## config.mk

```make
export PLATFORM = asap7
export DESIGN_NAME = align_accum
export DESIGN_NICKNAME = d
export VERILOG_FILES = /design/src/rtl/mac_pkg.sv /design/src/rtl/lane_align.sv /design/src/rtl/align_accum.sv
export SDC_FILE = /design/constraint.sdc
export NUM_CORES = 2
export LEC_CHECK = 0
export BUFFER_PORTS_ARGS = -buffer_cell BUFx2_ASAP7_75t_R
export CORE_UTILIZATION = 25
export CORNER = WC
export DETAILED_ROUTE_END_ITERATION = 6
export PLACE_DENSITY = 0.49
export REMOVE_ABC_BUFFERS = 1
export SKIP_CTS_REPAIR_TIMING = 1
export SYNTH_ARGS = -nofsm -noshare
export SYNTH_HDL_FRONTEND = slang
export SYNTH_SLANG_ARGS = --single-unit
export TNS_END_PERCENT = 1
```

## constraint.sdc

```tcl
# times in ps, capacitances in fF
create_clock -name i_clk -period 14050 [get_ports i_clk]
set_input_delay 2810 -clock i_clk [delete_from_list [all_inputs] [get_ports i_clk]]
set_output_delay 2810 -clock i_clk [all_outputs]
set_load 0.5 [all_outputs]
```

## src/rtl/mac_pkg.sv

```systemverilog
// Shared widths and arithmetic helpers for the MAC align/accumulate datapath.
package mac_pkg;
  localparam int EXP_W   = 6;
  localparam int SIG_W   = 22;
  localparam int GUARD   = 3;
  localparam int LANE_W  = SIG_W + GUARD + 1;
  localparam int SUM_W   = 30;
  localparam int ACC_W   = 36;
  localparam int N_LANES = 9;

  typedef logic signed [ACC_W-1:0] acc_t;

  typedef struct packed {
    logic ovf;
    acc_t val;
  } sat_t;

  // Signed add clamped to the accumulator range; ovf flags a clamp.
  function automatic sat_t sat_add(input acc_t a, input acc_t b);
    logic [ACC_W:0] wide;
    sat_t r;
    wide = {a[ACC_W-1], a} + {b[ACC_W-1], b};
    r.ovf = wide[ACC_W] ^ wide[ACC_W-1];
    if (r.ovf)
      r.val = wide[ACC_W] ? {1'b1, {(ACC_W-1){1'b0}}} : {1'b0, {(ACC_W-1){1'b1}}};
    else
      r.val = wide[ACC_W-1:0];
    return r;
  endfunction

  function automatic acc_t asr_fill(input acc_t x, input logic [EXP_W-1:0] sh);
    if (sh >= EXP_W'(ACC_W))
      return {ACC_W{x[ACC_W-1]}};
    return x >>> sh;
  endfunction
endpackage

```

## src/rtl/lane_align.sv

```systemverilog
// One S1 lane: aligns a product significand to the group maximum exponent
// and applies skip zeroing and the lane sign.
module lane_align
  import mac_pkg::*;
(
  input  logic [EXP_W-1:0]         max_exp,
  input  logic [EXP_W-1:0]         lane_exp,
  input  logic [SIG_W-1:0]         sig,
  input  logic                     sign,
  input  logic                     skip,
  output logic signed [LANE_W-1:0] val
);
  localparam logic [EXP_W-1:0] D_LIMIT = EXP_W'(SIG_W + GUARD);

  logic [EXP_W-1:0]       d;
  logic [SIG_W+GUARD-1:0] mag;
  logic                   zero;

  always_comb begin
    d = max_exp - lane_exp;
    // An exponent above the group maximum is malformed input and is dropped like a skip
    zero = skip || (lane_exp > max_exp) || (d >= D_LIMIT);
    mag = zero ? '0 : ({sig, {GUARD{1'b0}}} >> d);
    val = sign ? -$signed({1'b0, mag}) : $signed({1'b0, mag});
  end
endmodule

```

## src/rtl/align_accum.sv

```systemverilog
// Aligns nine product lanes to the group exponent, sums them and accumulates
// partial sums across the passes of a group; one result per group out.
module align_accum
  import mac_pkg::*;
(
  input  logic                       i_clk,
  input  logic                       i_rst,
  input  logic                       i_valid,
  output logic                       o_ready,
  input  logic                       i_last,
  input  logic [N_LANES-1:0]         i_skip,
  input  logic [EXP_W-1:0]           i_max_exp,
  input  logic [N_LANES-1:0]         i_sign,
  input  logic [N_LANES*EXP_W-1:0]   i_exp,
  input  logic [N_LANES*SIG_W-1:0]   i_sig,
  output logic                       o_valid,
  input  logic                       i_ready,
  output logic signed [ACC_W-1:0]    o_sum,
  output logic [EXP_W-1:0]           o_exp,
  output logic                       o_ovf
);
  logic                       in_v, in_last;
  logic [N_LANES-1:0]         in_skip, in_sign;
  logic [EXP_W-1:0]           in_max;
  logic [N_LANES*EXP_W-1:0]   in_exp;
  logic [N_LANES*SIG_W-1:0]   in_sig;

  logic                       s1_v, s1_last;
  logic [EXP_W-1:0]           s1_exp;
  logic signed [LANE_W-1:0]   s1_lane [N_LANES];
  logic signed [LANE_W-1:0]   lane_val [N_LANES];

  logic                       s2_v, s2_last;
  logic [EXP_W-1:0]           s2_exp;
  logic signed [SUM_W-1:0]    s2_sum, lane_sum;

  acc_t                       acc, part_ext, acc_al, part_al, comb_val;
  logic [EXP_W-1:0]           acc_exp, exp_diff, comb_exp;
  logic                       acc_empty, ovf_g, acc_behind, comb_ovf;
  sat_t                       sum_sat;

  assign o_ready = !(o_valid && !i_ready);

  for (genvar k = 0; k < N_LANES; k++) begin : g_lane
    lane_align u_lane (
      .max_exp  (in_max),
      .lane_exp (in_exp[k*EXP_W +: EXP_W]),
      .sig      (in_sig[k*SIG_W +: SIG_W]),
      .sign     (in_sign[k]),
      .skip     (in_skip[N_LANES-1-k]),
      .val      (lane_val[k])
    );
  end

  always_comb begin
    lane_sum = '0;
    for (int k = 0; k < N_LANES; k++)
      lane_sum = lane_sum + {{(SUM_W-LANE_W){s1_lane[k][LANE_W-1]}}, s1_lane[k]};
  end

  // The side with the smaller exponent is shifted down before the saturating add
  always_comb begin
    part_ext   = {{(ACC_W-SUM_W){s2_sum[SUM_W-1]}}, s2_sum};
    acc_behind = acc_exp < s2_exp;
    exp_diff   = acc_behind ? (s2_exp - acc_exp) : (acc_exp - s2_exp);
    acc_al     = acc_behind ? asr_fill(acc, exp_diff) : acc;
    part_al    = acc_behind ? part_ext : asr_fill(part_ext, exp_diff);
    sum_sat    = sat_add(acc_al, part_al);
    if (acc_empty) begin
      comb_val = part_ext;
      comb_exp = s2_exp;
      comb_ovf = 1'b0;
    end else begin
      comb_val = sum_sat.val;
      comb_exp = acc_behind ? s2_exp : acc_exp;
      comb_ovf = sum_sat.ovf;
    end
  end

  // Every stage advances only while the output side can move, so a stall freezes all of them
  always_ff @(posedge i_clk or posedge i_rst) begin
    if (i_rst) begin
      in_v <= 1'b0; in_last <= 1'b0; in_skip <= '0; in_sign <= '0;
      in_max <= '0; in_exp <= '0; in_sig <= '0;
      s1_v <= 1'b0; s1_last <= 1'b0; s1_exp <= '0;
      for (int k = 0; k < N_LANES; k++) s1_lane[k] <= '0;
      s2_v <= 1'b0; s2_last <= 1'b0; s2_exp <= '0; s2_sum <= '0;
      acc <= '0; acc_exp <= '0; acc_empty <= 1'b1; ovf_g <= 1'b0;
      o_valid <= 1'b0; o_sum <= '0; o_exp <= '0; o_ovf <= 1'b0;
    end else if (o_ready) begin
      in_v <= i_valid; in_last <= i_last; in_skip <= i_skip; in_sign <= i_sign;
      in_max <= i_max_exp; in_exp <= i_exp; in_sig <= i_sig;
      s1_v <= in_v; s1_last <= in_last; s1_exp <= in_max; s1_lane <= lane_val;
      s2_v <= s1_v; s2_last <= s1_last; s2_exp <= s1_exp; s2_sum <= lane_sum;
      o_valid <= s2_v && s2_last;
      if (s2_v) begin
        if (s2_last) begin
          o_sum <= comb_val; o_exp <= comb_exp; o_ovf <= ovf_g | comb_ovf;
          acc <= '0; acc_exp <= '0; acc_empty <= 1'b1; ovf_g <= 1'b0;
        end else begin
          acc <= comb_val; acc_exp <= comb_exp; acc_empty <= 1'b0;
          ovf_g <= ovf_g | comb_ovf;
        end
      end
    end
  end
endmodule

```

**After elaboration in Yosys (flattened, before gate mapping)**

Cells that the tools add are included.

- Flip-flop bits (word level): 646
- Input port bits: 281
- Output and inout port bits: 45
- Logic and storage cells: 154

- $add $sub $neg: 29
- Order comparisons: 20
- Shift-type cells: 11
- Multiplexer cells: 36
- Bitwise logic cells: 3
- Reduce and logical (&&, ||, !) cells: 24

Operators by type and width:

| kind | number |
|---|---|
| two-way mux 36 bit | 10 |
| two-way mux 26 bit | 9 |
| negation 25 -> 26 bit | 9 |
| two-way mux 25 bit | 9 |
| >> shifter 25 x 6 -> 25 bit | 9 |
| adder 30 bit | 4 |
| subtractor 6 bit | 11 |
| greater-or-equal comparator 6 x 5 -> 1 bit, second input constant | 9 |
| > comparator 6 bit | 9 |
| adder 36 x 36 -> 37 bit | 1 |
| >>> shifter 30 x 6 -> 36 bit | 1 |
| >>> shifter 36 x 6 -> 36 bit | 1 |
| adder 29 x 26 -> 30 bit | 1 |
| adder 28 x 26 -> 29 bit | 1 |
| adder 27 x 26 -> 28 bit | 1 |
| adder 26 x 26 -> 27 bit | 1 |
| two-way mux 6 bit | 4 |
| logical OR 1 bit | 18 |
| greater-or-equal comparator 6 bit, second input constant | 1 |
| less-than comparator 6 bit | 1 |
| two-way mux 1 bit | 4 |
| AND reduction 3 bit | 1 |
| logical AND 1 bit | 2 |
| logical NOT 1 bit | 2 |
| 4 further kinds | 4 |

**Longest topological paths before layout**

- Depth after elaboration: 11
- Gate-level depth with buffers: 36
- Mapped depth without buffers: 30

**Cells and area by module**

Synthesis repeated with hierarchy kept, for this count alone.

- Cells, all modules: 8050
- Area, all modules: 978.508 sq um

Modules (own cells, without submodules):

| module | times used | cells each | area each (sq um) | sequential area each (sq um) |
|---|---|---|---|---|
| align_accum | 1 | 4339 | 590.096 | 244.886 |
| lane_align at g_lane[3].u_lane ... | 6 | 396 | 41.655 | 0.000 |
| lane_align at g_lane[0].u_lane ... | 3 | 445 | 46.160 | 0.000 |

**Least setup slack after synthesis**

OpenSTA, ideal clock, no wires.

- Path type: input to output
- Start point: input port i_ready
- End point: output port o_ready
- Arrival: 3037.1 ps
- Slack: 8202.9 ps
- Cell stages on the path: 5
- Path through: NOR2x1 -> INVx1 -> BUFx2 -> BUFx2 -> BUFx2

- Longest elaborated chain between the ends: 3

Ends and longest elaborated chain:

| what | line | source |
|---|---|---|
| start: declaration | align_accum.sv:17 | `input logic i_ready,` |
| logical NOT 1 bit | align_accum.sv:42 | `assign o_ready = !(o_valid && !i_ready);` |
| logical AND 1 bit | align_accum.sv:42 |  |
| logical NOT 1 bit | align_accum.sv:42 |  |
| end: declaration | align_accum.sv:9 | `output logic o_ready,` |

No other way between the ends.

**Worst setup path after layout**

Same ends and word-level chain as after synthesis.

==> metrics.yaml <==
cts:
  h-tree-depth: 2
  clk_pin_slew_ps: 21
  clk_path_buf_depth: 3
  clockRootBuffer: "BUFx16f"
  cts_buffers: 47
  clock_sinks: 646
  clk_latency_ps: 139
  cts_tree: "done"
detailed_routing:
  drtAntennaViolNets: 0
  vias: 65310
  viasPerCell: 7.852
  wire_per_inst_microns: 3.002
  routed_wl_microns: 24960
  drt-pass1-iter-count: 4
  drt_iter0_markers: 1729
  drc_errors: 0
die:
  num_rows: 217
  die_h_microns: 60.88
  initial_utilization: 0.2515
  die_area_sq_um: 3706
  die_x_microns: 60.88
  io_pins: 326
  core_area_sq_um: 3445
final_layout:
  diodes: 0
  area_delta_synth_final_pct: 8.616
  fillers: 15920
  nets: 8138
  fin_util: 0.2732
  drive_above_1_share: 0.3261
  final_cell_area_sq_um: 941.2
sta:
  clock_skew_ps: 16.53
  maxSlewViolCount: 0
  whs_ps: 81.88
  max_freq_mhz: 172.3
  finalCritPeriodShare: 0.4130
  rsz0062_at_grt: "false"
  max_slew.worst_pin.slew_ps: 278.4
  setup_viol: 0
  period_minus_slack_ps: 5803
  relSlewSlack: 0.1301
  totalNegativeSetupSlack_ps: 0
  hold_viol: 0
synthesis:
  synthFlopType: "DFFASRHQNx1"
  async_flop_share: 1.000
  synthCells: 6951
  yosysSeqAreaShare: 0.2826
  synth_area_per_cell_sq_um: 0.1247
  ys_ff_latch: 646
  yosysWarnings: 1
  netlist_area_sq_um: 866.6
  yosys.cell_types.count: 48
worst_setup_path:
  critical_path_arrival_ps: 2993
  critical_path_required_ps: 11240
  rrSetupSlack_ps: 11901
  path_class: "input port to output pin"
  crit_end: "o_ready"
  start_kind: "input port"
  ff2ff_path_depth: 30
  endpoint_kind: "output pin"
  path_max_fanout: 25
  r2r_end: "o_sum[8]"
  regToRegStartpoint: "s2_exp[0]"
  startpoint: "i_ready"
grt:
  grt_pass1_vias: 57320
  track_usage: 0.07819
  gr-usage-m3: 0.1613
  use_m4: 0.01564
  grt_max_degree: 84
  grt_pass1_wl_microns: 36060
  gr-total-overflow: 0
  grt_util_m2: 0.1926
  busiest_layer: "M2"
placement:
  port_buffers: 325
  placed_area_sq_um: 913.1
  dp_hpwl_microns: 19620
  gp_congestion: 0.5958
run:
  cap_violations: 0
worst_hold_path:
  hold_path.class: "flop to flop"
run_status:
  outcome: "completed"
[stage by stage]
step                      std cells  setup slack (ps)
after CTS                      8317              8235
after floorplan                7149              1645
after global placement         8230              8236
after global routing           8317              8231
after detailed placement       8230              8235
final                          8317              8247
[how the worst min path moves through the flow]
stage / depth (start not counted) / slack (ps) / to / start
CTS: 1 / 83 / s1_lane[129] / s1_lane[129]
global route: 1 / 86 / o_sum[24] / o_sum[24]
detailed placement: 1 / 83 / s1_lane[129] / s1_lane[129]
finish: 1 / 82 / s1_lane[129] / s1_lane[129]
global placement: 1 / 83 / s2_v / s1_v
floorplan: 1 / 79 / o_sum[24] / o_sum[24]
[flip-flops by register name (all words and copies together) (netlist names), 6 cells and up]
register	count
acc	36
acc_exp	6
in_exp	54
in_max	6
in_sig	198
in_sign	9
in_skip	9
o_exp	6
o_sum	36
s1_exp	6
s1_lane	234
s2_exp	6
s2_sum	30
[synth_stat cells, drive strengths merged, types with 222 or more instances]
cell       instances  area share
INV              591       0.030
FA               231       0.054
OR3              406       0.041
NOR2             426       0.043
AO21             866       0.087
OA21             470       0.055
OA211            223       0.030
NAND2            523       0.053
AND2             637       0.064
BUF              447       0.039
DFFASRHQN        646        0.28
AND3             263       0.027
XNOR2            222       0.041
[cell type report]
type,count,area (sq um),area share
clock buffers,64,23.08,0.02452
clock inverters,23,5.088,0.005406
flip-flops and latches,646,244.9,0.2602
multi-input cells,5266,562.1,0.5972
well taps,653,19.04,0.02023
repair buffers,428,32.75,0.03479
tie cells,646,28.26,0.03002
inverters,591,26.04,0.02767
[worst max-delay path, stage by stage]
cell    delay [ps]
BUFx2           37
NOR2x2          34
INVx4           56
BUFx2           49
[metal layers]
| layer | wire, microns | part of all wire |
|---|---|---|
| M2 | 10270 | 0.41 |
| M3 | 12410 | 0.50 |
| M4 | 1816 | 0.073 |
| M5 | 468 | 0.019 |
| M6 | 0 | 0 |
| M7 | 0 | 0 |
[kinds of logic after synthesis]
logic type | synth area share
and+or+nand+nor | 0.2637
AOI/OAI and AO/OA | 0.2598
buffers and inverters | 0.06881
DFF | 0.2826
xor gates and xnor gates | 0.06432
adders and majority gates | 0.06077
other | 0.00005047
[cells in the final DEF (no fill, tap or decap), types with 22 or more instances in the layout]
cell         count
BUFx2          399
OR2x2          179
XNOR2x2        216
AO32x1          58
AOI22x1         24
AND4x1          22
OR3x1          406
XOR2x2         125
NOR2x1         425
INVx1          585
AO21x1         864
FAx1           231
AND3x1         263
BUFx5           26
AO211x2         25
AOI211x1        57
AOI21x1        110
OR4x1           27
TIEHIx1        646
NOR3x1          34
DFFASRHQNx1    646
AND2x2         637
OAI21x1        126
OAI22x1         22
OA21x2         470
MAJx2           42
BUFx24          46
NAND2x1        523
OA211x2        223
AO22x1          29
Power is not shown: default switching activity piles up to over one toggle a cycle in this logic, so the estimate is an artifact.
